<file path="config.mk">
export PLATFORM = ihp-sg13g2
export DESIGN_NAME = id_ex_pipe_reg
export DESIGN_NICKNAME = d
export VERILOG_FILES = /design/src/rtl/id_ex_pipe_reg.sv
export SDC_FILE = /design/constraint.sdc
export NUM_CORES = 1
export LEC_CHECK = 0
export BUFFER_PORTS_ARGS = -buffer_cell sg13g2_buf_2
export CAP_MARGIN = 20
export CORE_ASPECT_RATIO = 0.8
export CORE_MARGIN = 20
export CORE_UTILIZATION = 40
export CTS_BUF_LIST = sg13g2_buf_16
export CTS_CLUSTER_SIZE = 8
export DETAILED_ROUTE_END_ITERATION = 10
export PLACE_DENSITY_LB_ADDON = 0.15
export SLEW_MARGIN = 10
export SYNTH_ARGS = -nofsm -noshare
export SYNTH_HDL_FRONTEND = slang
export SYNTH_SLANG_ARGS = --single-unit
</file>
<file path="constraint.sdc">
create_clock -name Clk -period 4.2 [get_ports Clk]
set_clock_uncertainty 0.15 [all_clocks]
set_input_delay 0.21 -clock Clk [delete_from_list [all_inputs] [get_ports Clk]]
set_output_delay 0.21 -clock Clk [all_outputs]
set_load 0.005 [all_outputs]
</file>
<file path="src/rtl/id_ex_pipe_reg.sv">
// ID/EX pipeline register with load-use hazard detection, flush-driven bubbles
// and saturating stall/flush event counters.
module id_ex_pipe_reg #(
    parameter int CNT_W = 16
) (
    input  logic             Clk,
    input  logic             Rst,
    input  logic             Valid_ID,
    input  logic             RegWrite_ID,
    input  logic             MemtoReg_ID,
    input  logic             Branch_ID,
    input  logic             MemRead_ID,
    input  logic             MemWrite_ID,
    input  logic             RegDst_ID,
    input  logic             ALUSrc_ID,
    input  logic             JR_ID,
    input  logic             JAL_ID,
    input  logic [5:0]       ALUOp_ID,
    input  logic [31:0]      PCAddResult_ID,
    input  logic [31:0]      ReadData1_ID,
    input  logic [31:0]      ReadData2_ID,
    input  logic [31:0]      SignExtResult_ID,
    input  logic [4:0]       rs_ID,
    input  logic [4:0]       rt_ID,
    input  logic [4:0]       rd_ID,
    input  logic             Flush,
    output logic             Stall,
    output logic             Valid_EX,
    output logic             RegWrite_EX,
    output logic             MemtoReg_EX,
    output logic             Branch_EX,
    output logic             MemRead_EX,
    output logic             MemWrite_EX,
    output logic             RegDst_EX,
    output logic             ALUSrc_EX,
    output logic             JR_EX,
    output logic             JAL_EX,
    output logic [5:0]       ALUOp_EX,
    output logic [31:0]      PCAddResult_EX,
    output logic [31:0]      ReadData1_EX,
    output logic [31:0]      ReadData2_EX,
    output logic [31:0]      SignExtResult_EX,
    output logic [4:0]       rs_EX,
    output logic [4:0]       rt_EX,
    output logic [4:0]       rd_EX,
    output logic [CNT_W-1:0] StallCount,
    output logic [CNT_W-1:0] FlushCount
);

    logic hz;
    logic bubble;

    // rt_ID is compared even when the ID instruction does not read rt; a spare
    // stall is cheaper than decoding which fields are real sources.
    assign hz = Valid_ID & Valid_EX & MemRead_EX & (rt_EX != 5'd0) &
                ((rt_EX == rs_ID) | (rt_EX == rt_ID));

    assign Stall  = hz & ~Flush;
    assign bubble = Flush | hz;

    always_ff @(posedge Clk) begin
        if (!Rst || bubble) begin
            Valid_EX         <= 1'b0;
            RegWrite_EX      <= 1'b0;
            MemtoReg_EX      <= 1'b0;
            Branch_EX        <= 1'b0;
            MemRead_EX       <= 1'b0;
            MemWrite_EX      <= 1'b0;
            RegDst_EX        <= 1'b0;
            ALUSrc_EX        <= 1'b0;
            JR_EX            <= 1'b0;
            JAL_EX           <= 1'b0;
            ALUOp_EX         <= 6'd0;
            PCAddResult_EX   <= 32'd0;
            ReadData1_EX     <= 32'd0;
            ReadData2_EX     <= 32'd0;
            SignExtResult_EX <= 32'd0;
            rs_EX            <= 5'd0;
            rt_EX            <= 5'd0;
            rd_EX            <= 5'd0;
        end else begin
            Valid_EX         <= Valid_ID;
            RegWrite_EX      <= RegWrite_ID;
            MemtoReg_EX      <= MemtoReg_ID;
            Branch_EX        <= Branch_ID;
            MemRead_EX       <= MemRead_ID;
            MemWrite_EX      <= MemWrite_ID;
            RegDst_EX        <= RegDst_ID;
            ALUSrc_EX        <= ALUSrc_ID;
            JR_EX            <= JR_ID;
            JAL_EX           <= JAL_ID;
            ALUOp_EX         <= ALUOp_ID;
            PCAddResult_EX   <= PCAddResult_ID;
            ReadData1_EX     <= ReadData1_ID;
            ReadData2_EX     <= ReadData2_ID;
            SignExtResult_EX <= SignExtResult_ID;
            rs_EX            <= rs_ID;
            rt_EX            <= rt_ID;
            rd_EX            <= rd_ID;
        end
    end

    // Flush takes priority, so a cycle with both events only counts the flush.
    always_ff @(posedge Clk) begin
        if (!Rst) begin
            StallCount <= '0;
            FlushCount <= '0;
        end else if (Flush) begin
            if (FlushCount != '1)
                FlushCount <= FlushCount + CNT_W'(1);
        end else if (hz) begin
            if (StallCount != '1)
                StallCount <= StallCount + CNT_W'(1);
        end
    end

endmodule

</file>
**Word-level counts from Yosys, hierarchy flattened**

Cells that the tools add are included.

- Bits in registers: 191
- Logic and storage cells: 39

- $add $sub $neg: 2
- Equality and inequality tests: 4
- Bitwise gates (word level): 8
- Reduce and logical (&&, ||, !) cells: 5

Operators with widths:

| operator | count |
|---|---|
| 16-bit by 1-bit adder with 16-bit output, second input constant | 2 |
| 16-bit inequality test, second input constant | 2 |
| 5-bit == test | 2 |
| 1-bit bitwise AND | 5 |
| 5-bit nonzero test | 1 |
| 3-bit AND reduction | 1 |
| 1-bit bitwise OR | 2 |
| 2-bit AND reduction | 1 |
| 1-bit zero test | 1 |
| 1-bit logical OR | 1 |
| 1-bit NOT | 1 |

**Logic depth before layout (Yosys ltp)**

Gate-level depths: netlist of the first run.

- Depth in word-level cells: 6
- Mapped depth: 8
- Gate-level depth less buffers: 5

**Worst setup path after synthesis of the first run**

No wires, ideal clock.

- Path kind: register to register
- From: register rt_EX[1]
- To: register StallCount[12]
- Arrival: 1056 ps
- Data required time: 3928 ps
- Slack: 2873 ps
- Cell stages (with the launch flop): 8
- Buffers on the path: 2
- Clock period less this slack: 1327 ps
- Cells stage by stage: dfrbpq_1 xor2_1 nor3_1 a22oi_1 buf_4 buf_4 nor4_1 mux2_1

- Word-level cells in the longest chain between the ends: 4
- Elaborated cells on any way between the ends: 7

Ends and longest elaborated chain:

| item | RTL line | RTL |
|---|---|---|
| from (decl) | 44 | `output logic [4:0] rt_EX,` |
| from (signal assigned) | 98 | `rt_EX <= rt_ID;` |
| 5-bit == test or 5-bit nonzero test (tied branches) | 56, 55 |  |
| 1-bit bitwise OR or 1-bit bitwise AND (tied branches) | 56, 55 |  |
| 1-bit bitwise AND (*) | 55 | `assign hz = Valid_ID & Valid_EX & MemRead_EX & (rt_EX != 5'd0) &` |
| 3-bit AND reduction (no line) (*) | - |  |
| to (signal assigned) | 113 | `StallCount <= StallCount + CNT_W'(1);` |
| to (decl) | 46 | `output logic [CNT_W-1:0] StallCount,` |

Mark *: on every way between the ends. The rest lies on a longest branch, timed or not.
A chain may end at the register's enable or synchronous reset.

**Worst setup path after layout of the first run**

- From: input rt_ID[4]
- To: register rd_EX[4]

- Word-level cells in the longest chain between the ends: 5

Ends and longest elaborated chain:

| item | RTL line | RTL |
|---|---|---|
| from (decl) | 24 | `input logic [4:0] rt_ID,` |
| 5-bit == test | 56 | `((rt_EX == rs_ID) \| (rt_EX == rt_ID));` |
| 1-bit bitwise OR | 56 |  |
| 1-bit bitwise AND | 55 |  |
| 1-bit bitwise OR | 59 | `assign bubble = Flush \| hz;` |
| 1-bit logical OR | 62 | `if (!Rst \|\| bubble) begin` |
| to (signal assigned) | 99 | `rd_EX <= rd_ID;` |
| to (decl) | 45 | `output logic [4:0] rd_EX,` |

Every way passes these cells.

==> results of run 1 <==
## worst max path at each step
| stage | startpoint | endpoint | cells past startpoint |
|---|---|---|---|
| finish | rt_ID[4] | rd_EX[4]$_SDFF_PP0_ | 11 |
| global route | Valid_ID | rd_EX[4]$_SDFF_PP0_ | 10 |
| CTS | Valid_ID | PCAddResult_EX[21]$_SDFF_PP0_ | 10 |
| detailed placement | Valid_ID | PCAddResult_EX[21]$_SDFF_PP0_ | 9 |
| global placement | Valid_ID | PCAddResult_EX[20]$_SDFF_PP0_ | 9 |
| floorplan | rt_EX[1]$_SDFF_PP0_ | StallCount[12]$_SDFFE_PN0P_ | 7 |
## layout make-up
type / count / area share [%]
clock buffer: 49 / 9.649
multi-input combinational: 332 / 13.29
timing repair buffer: 548 / 26.31
inverter: 173 / 4.088
sequential: 191 / 40.62
tie: 191 / 6.018
clock inverter: 1 / 0.02363
## report_power, final
group          internal, uW  total (uW)  switching [uW]
registers              2530        2550            13.4
clock network          1690        2340             652
logic                   171         300             128
## routing by layer
metal | vias to the layer above | GRT usage [%] | part of all wire, % | wire, um
Metal5 | - | 0 | 0.074 | 29
Metal4 | 12 | 0.3036 | 2.7 | 1042
Metal3 | 142 | 13.89 | 39 | 15140
Metal2 | 3071 | 26.90 | 58 | 22750
Metal1 | 3618 | - | - | -
## per-stage QoR
| stage | worst slack, ns | utilization, % | total power (uW) | cell area (sq um) |
|---|---|---|---|---|
| after floorplan | 2.873 | - | 2640 | 15150 |
| after global placement | 2.102 | 54.15 | 2751 | 18210 |
| after detailed placement | 2.012 | 54.15 | 2754 | 18210 |
| after CTS | 1.934 | 68.50 | 5185 | 23030 |
| after global routing | 1.763 | 68.50 | 5312 | 23030 |
| final | 1.901 | 68.50 | 5190 | 23030 |
## Yosys cell counts
| library cell | instances |
|---|---|
| buf_4 | 13 |
| dfrbpq_1 | 191 |
| nor3_2 | 3 |
| buf_8 | 3 |
| nand3_1 | 6 |
| and3_1 | 4 |
| or2_1 | 2 |
| nand2b_1 | 4 |
| nor4_2 | 2 |
| a21o_1 | 1 |
| and4_1 | 2 |
| o21ai_1 | 6 |
| xor2_1 | 16 |
| buf_1 | 8 |
| mux2_1 | 16 |
| a21oi_1 | 10 |
| tiehi | 1 |
| nor4_1 | 8 |
| or3_1 | 1 |
| nand4_1 | 6 |
| and2_1 | 32 |
| nand2_1 | 12 |
| xnor2_1 | 3 |
| inv_1 | 173 |
| nor3_1 | 14 |
| nor2_1 | 164 |
| or4_1 | 2 |
| buf_2 | 10 |
| nor2b_1 | 16 |
| a22oi_1 | 2 |
## registers in the layout, summed over array words and instances, names as in the netlist, 6 cells and up
name              flops
ALUOp_EX              6
ReadData1_EX         32
PCAddResult_EX       32
FlushCount           16
ReadData2_EX         32
StallCount           16
SignExtResult_EX     32
## what timing repair did
item	CTS	global route
hold buffers	159	0
resized for setup	0	0
endpoints found under the hold margin	159	0
setup endpoints to repair	0	0
## logic make-up (layout without fill, tap and decap cells)
kind of cell	count (synthesis)	in the layout	synth area share, %
and+or+nand+nor	278	278	16.81
buffers and inverters	207	771	9.800
DFF	191	191	67.93
AOI/OAI and AO/OA	19	19	1.303
xor gates and xnor gates	19	19	2.002
muxes	16	16	2.107
other	1	191	0.05269
## worst min-delay path, stage by stage
cell	delay, ns
buf_2	0.09
nor2b_1	0.08
mux2_1	0.11
## cell usage in the layout, fill, tap and decap left out
cell | netlist | final
a21o_1 | 1 | 1
nand2b_1 | 4 | 4
buf_2 | 10 | 353
nor3_2 | 3 | 3
nand3_1 | 6 | 6
dfrbpq_1 | 191 | 191
and3_1 | 4 | 4
inv_1 | 173 | 174
buf_1 | 8 | 36
and4_1 | 2 | 2
o21ai_1 | 6 | 6
or4_1 | 2 | 2
or2_1 | 2 | 2
nor2b_1 | 16 | 16
nor4_1 | 8 | 8
a21oi_1 | 10 | 10
nand4_1 | 6 | 6
nor4_2 | 2 | 2
nor3_1 | 14 | 14
or3_1 | 1 | 1
nor2_1 | 164 | 164
mux2_1 | 16 | 16
buf_16 | 0 | 49
dlygate4sd3_1 | 0 | 159
tiehi | 1 | 191
xor2_1 | 16 | 16
and2_1 | 32 | 32
xnor2_1 | 3 | 3
a22oi_1 | 2 | 2
nand2_1 | 12 | 12
==> run_results.csv, run 1 <==
group,metric,value,unit
timing,rsz0062_at_grt,"false",
worst_setup_path,max_stage_delay,0.38,ns
global_route,grt_pass1_wl,55.52,mm
worst_setup_path,path_common_cell,"buf_1",
logic_synthesis,synth_warnings,1,
logic_synthesis,ys_ff_latch,191,
finish,n_antenna_cell,0,
worst_setup_path,path_max_fanout,8,
flow_run,drv_cap,0,
global_route,grt_max_degree,17,
drt,drt-initial-drc-count,248,
clock_network,clk_pin_slew,0.02,ns
worst_setup_path,end_kind,"register",
placed_design,dp_hpwl,27.13,mm
power_and_ir_drop,p_leak,0.8812,uW
timing,timing.setup.tns,0,ns
drt,via_count,6843,
logic_synthesis,synth-seq-area-share,67.93,%
timing,setup_viol,0,
worst_setup_path,cp-start-kind,"primary input",
timing,finalCritPeriodShare,54.73,%
timing,fmax,0.4350,GHz
worst_setup_path,cp_data_required_time,4.22,ns
clock_network,clk_latency,0.28,ns
worst_setup_path,worstPathArrival,2.32,ns
clock_network,tritoncts,"done",
power_and_ir_drop,power_density,225.3,nW/um^2
floorplanning,core,33630,sq um
logic_synthesis,post-synth-top-area-cell,"dfrbpq_1",
placed_design,place_inst,1276,
clock_network,cts_max_level,5,
global_route,first_global_vias,6976,
min_path,hp-start,"Rst",
timing,hold_viol_final,0,
finish,layout-drive-gt1-share,27.41,%
finish,fillers,1479,
logic_synthesis,synth_cell_types,30,
min_path,hold_class,"primary input to register",
clock_network,numCtsBuffers,49,
finish,multi_input_comb_area,3061,sq um
drt,drc,0,
logic_synthesis,syn_area,13770,sq um
run_status,violations,"max-fanout violations",
drt,avgRoutedWirePerCell,26.23,um
timing,drv_fanout,1,
floorplanning,dieArea,50970,sq um
run_status,outcome,"finished, violations left",
floorplanning,dieWidth,247.5,um
worst_setup_path,critical-path-slowest-cell,"dlygate4sd3_1",
drt,dr.pass1.iters,4,
finish,register_area,9357,sq um
drt,via_per_inst,4.608,
worst_setup_path,r2r_cells,8,
logic_synthesis,synth_top_area_share,67.93,%
clock_network,clock_sinks,191,
worst_setup_path,crit_buf_inv,6,
logic_synthesis,synthTopCellsByArea,"dfrbpq_1 68%, nor2_1 8.6%, inv_1 6.8%",
drt,drt-total-wl,38.96,mm
global_route,antenna_found_initial,0,
clock_network,cts_setup_buffers,0,
floorplanning,tap_cells,0,
global_route,grt.total_usage,9.873,%
worst_setup_path,cp_top_family,"buffers and inverters",
floorplanning,boundaryPins,354,
global_route,overflow,0,
timing,hold_slack,0.1012,ns
clock_network,cts_buffer_depth,3,
worst_setup_path,r2r_slack,2.01,ns
floorplanning,num_rows,43,
worst_setup_path,crit_chain,"dlygate4sd3_1 > buf_2 > xor2_1 > nor3_1 > a22oi_1 > o21ai_1 > buf_1 > buf_1 > buf_1 > buf_1 > nor2_1",
timing,max-slew-margin-rel,79.97,%
clock_network,cts-root-buf,"buf_16",
timing,period_minus_slack,2.299,ns
finish,final_net_count,1648,
placed_design,gp_congestion,0.5980,
drt,ant_nets,0,
logic_synthesis,synth.avg_cell_area,18.84,sq um
worst_setup_path,r2r-end,"rd_EX[4]$_SDFF_PP0_",
worst_setup_path,worstReg2RegStart,"rt_EX[0]$_SDFF_PP0_",
floorplanning,start_util,40.96,%
placed_design,port_buffers,353,
finish,final_cells,1485,
power_and_ir_drop,vdd_drop_max,2.995,mV
min_path,hold-path-endpoint,"StallCount[7]$_SDFFE_PN0P_",
finish,area_growth_syn_to_layout,67.22,%
logic_synthesis,synthCells,731,
timing,worst_pin_slew,0.5022,ns
worst_setup_path,path_class,"primary input to register",
min_path,hold_depth,3,
timing,slew_viol_final,0,
floorplanning,die_h,206.0,um
Note: power is estimated with default switching activity, not from simulation.
==> inputs of run 2 (changes only) <==
==> constraint.sdc (replaced) <==
create_clock -name Clk -period 1.94 [get_ports Clk]
set_clock_uncertainty 0.15 [all_clocks]
set_input_delay 0.097 -clock Clk [delete_from_list [all_inputs] [get_ports Clk]]
set_output_delay 0.097 -clock Clk [all_outputs]
set_load 0.005 [all_outputs]
==> run 2 against run 1 <==
  * The run still ends with max-fanout violations unresolved
  * Via count decreased by 2.5%
  * Register-to-register slack got worse by 1.7 ns
  * Highest routed layer unchanged
  * Clock power increased by 120%
  * Die area unchanged
  * Routed wire length decreased by 0.69%
  * Clock-buffer cell count unchanged
  * Sequential share of layout area decreased by 0.19 points
  * Setup slack got worse by 1.6 ns
==> run_results.csv, run 2 (synthesis results as in run 1) <==
group,metric,value,unit
worst_setup_path,end_kind,"register",
timing,max-slew-margin-rel,82.83,%
clock_network,cts-root-buf,"buf_16",
timing,hold_viol_final,0,
timing,drv_fanout,1,
finish,fillers,1496,
worst_setup_path,cp_data_required_time,1.96,ns
timing,fmax,0.6098,GHz
drt,via_count,6671,
power_and_ir_drop,combPwrFrac,5.8,%
power_and_ir_drop,p_leak,0.8737,uW
worst_setup_path,max_stage_delay,0.38,ns
finish,final_net_count,1661,
finish,most-common-layout-cells,"357 x buf_2, 191 x dfrbpq_1, 191 x tiehi",
timing,timing.setup.tns,0,ns
placed_design,dp_hpwl,27.06,mm
global_route,grt.total_usage,9.831,%
floorplanning,tap_cells,0,
min_path,hp-start,"Flush",
power_and_ir_drop,power_density,486.2,nW/um^2
timing,finalCritPeriodShare,84.54,%
worst_setup_path,r2r_cells,8,
power_and_ir_drop,pwr-share-clk,45.2,%
finish,multi_input_comb_area,3061,sq um
drt,drt-initial-drc-count,263,
timing,setup_slack,0.3000,ns
global_route,antenna_found_initial,0,
timing,setup_viol,0,
floorplanning,dieWidth,247.5,um
floorplanning,die_h,206.0,um
worst_setup_path,r2r-end,"SignExtResult_EX[17]$_SDFF_PP0_",
run_status,outcome,"finished, violations left",
clock_network,clk_latency,0.28,ns
placed_design,dp_slack,0.3413,ns
power_and_ir_drop,p_sw_share,15.39,%
drt,avgRoutedWirePerCell,25.83,um
timing,worst_pin_slew,0.4305,ns
worst_setup_path,worstReg2RegStart,"rt_EX[4]$_SDFF_PP0_",
global_route,grt_pass1_wl,55.25,mm
global_route,overflow,0,
floorplanning,num_rows,43,
drt,drc,0,
worst_setup_path,critical-path-slowest-cell,"dlygate4sd3_1",
clock_network,tritoncts,"done",
power_and_ir_drop,vdd_drop_max,5.103,mV
worst_setup_path,crit_buf_inv,5,
clock_network,cts_resized,0,
global_route,grt_max_degree,17,
floorplanning,dieArea,50970,sq um
worst_setup_path,cp_top_family,"buffers and inverters",
clock_network,cts_max_level,5,
clock_network,cts_setup_buffers,0,
min_path,hold_depth,4,
placed_design,port_buffers,353,
floorplanning,start_util,40.96,%
clock_network,clk_pin_slew,0.02,ns
flow_run,drv_cap,0,
worst_setup_path,path_max_fanout,8,
worst_setup_path,path_common_cell,"buf_1",
clock_network,numCtsBuffers,49,
min_path,hold-path-endpoint,"FlushCount[4]$_SDFFE_PN0P_",
drt,dr.pass1.iters,4,
timing,rsz0062_at_grt,"false",
power_and_ir_drop,netSwitchingPower,1732,uW
finish,layout_commonest_cell,"buf_2",
power_and_ir_drop,seqPwrFrac,49.0,%
drt,ant_nets,0,
timing,slew_viol_final,0,
worst_setup_path,path_class,"primary input to register",
finish,fin_util,68.83,%
finish,n_antenna_cell,0,
worst_setup_path,cp.depth,10,
worst_setup_path,crit_chain,"dlygate4sd3_1 > buf_2 > xor2_1 > nor3_1 > a22oi_1 > o21ai_1 > buf_1 > buf_1 > buf_1 > nor2_1",
global_route,first_global_vias,6911,
min_path,hold_class,"primary input to register",
worst_setup_path,cp-start-kind,"primary input",
worst_setup_path,worstPathArrival,1.66,ns
finish,register_area,9357,sq um
clock_network,cts_buffer_depth,3,
placed_design,gp_congestion,0.6077,
floorplanning,boundaryPins,354,
finish,area_growth_syn_to_layout,68.02,%
power_and_ir_drop,p_int,9520,uW
drt,drt-total-wl,38.69,mm
clock_network,cts_hold_buf,160,
worst_setup_path,r2r_slack,0.36,ns
run_status,violations,"max-fanout violations",
floorplanning,core,33630,sq um
clock_network,clock_sinks,191,
timing,period_minus_slack,1.640,ns
finish,layout-drive-gt1-share,27.44,%
drt,via_per_inst,4.453,
run 2: how the worst max path moves through the flow:
stage / from / to / slack, ns
finish: rt_ID[1] / SignExtResult_EX[17]$_SDFF_PP0_ / 0.30
global route: rt_ID[1] / SignExtResult_EX[17]$_SDFF_PP0_ / 0.17
CTS: rt_ID[4] / PCAddResult_EX[26]$_SDFF_PP0_ / 0.33
detailed placement: rt_EX[0]$_SDFF_PP0_ / PCAddResult_EX[26]$_SDFF_PP0_ / 0.34
global placement: rt_EX[0]$_SDFF_PP0_ / ReadData1_EX[25]$_SDFF_PP0_ / 0.37
floorplan: rt_EX[1]$_SDFF_PP0_ / StallCount[12]$_SDFFE_PN0P_ / 0.61
run 2: layout make-up:
type	count	share of cell area [%]
clock buffer	49	9.603
clock inverter	1	0.02352
inverter	173	4.069
multi-input combinational	332	13.23
tie	191	5.989
timing repair buffer	561	26.66
sequential	191	40.43
run 2: power by group through the flow:
stage          sequential, uW  combinational (uW)  clock [uW]
6_report                 5520                 652        5080
5_1_grt                  5520                 712        5300
4_1_cts                  5510                 630        5120
3_5_place_dp             5550                 418           0
3_3_place_gp             5550                 414           0
2_1_floorplan            5550                 164           0
run 2: routing by layer:
metal	wire length [um]	part of all wire, %	global-route usage, %
Metal2	22590	58	26.78
Metal3	15200	39	13.76
Metal4	875	2.3	0.3990
Metal5	27	0.070	0
run 2: tightest hold or removal path: cells and delay by family:
| kind | cells | cell delay (ns) |
|---|---|---|
| simple gates | 2 | 0.13 |
| buf+inv | 2 | 0.23 |
run 2: per-stage QoR:
stage	hold WS [ns]	total power (uW)	area, sq um	instances
floorplan	0.03064	5715	15150	921
global placement	0.09286	5959	18300	1288
detailed placement	0.09623	5967	18300	1288
CTS	0.04215	11260	23140	1498
global route	0.08682	11530	23140	1498
finish	0.06434	11250	23140	1498
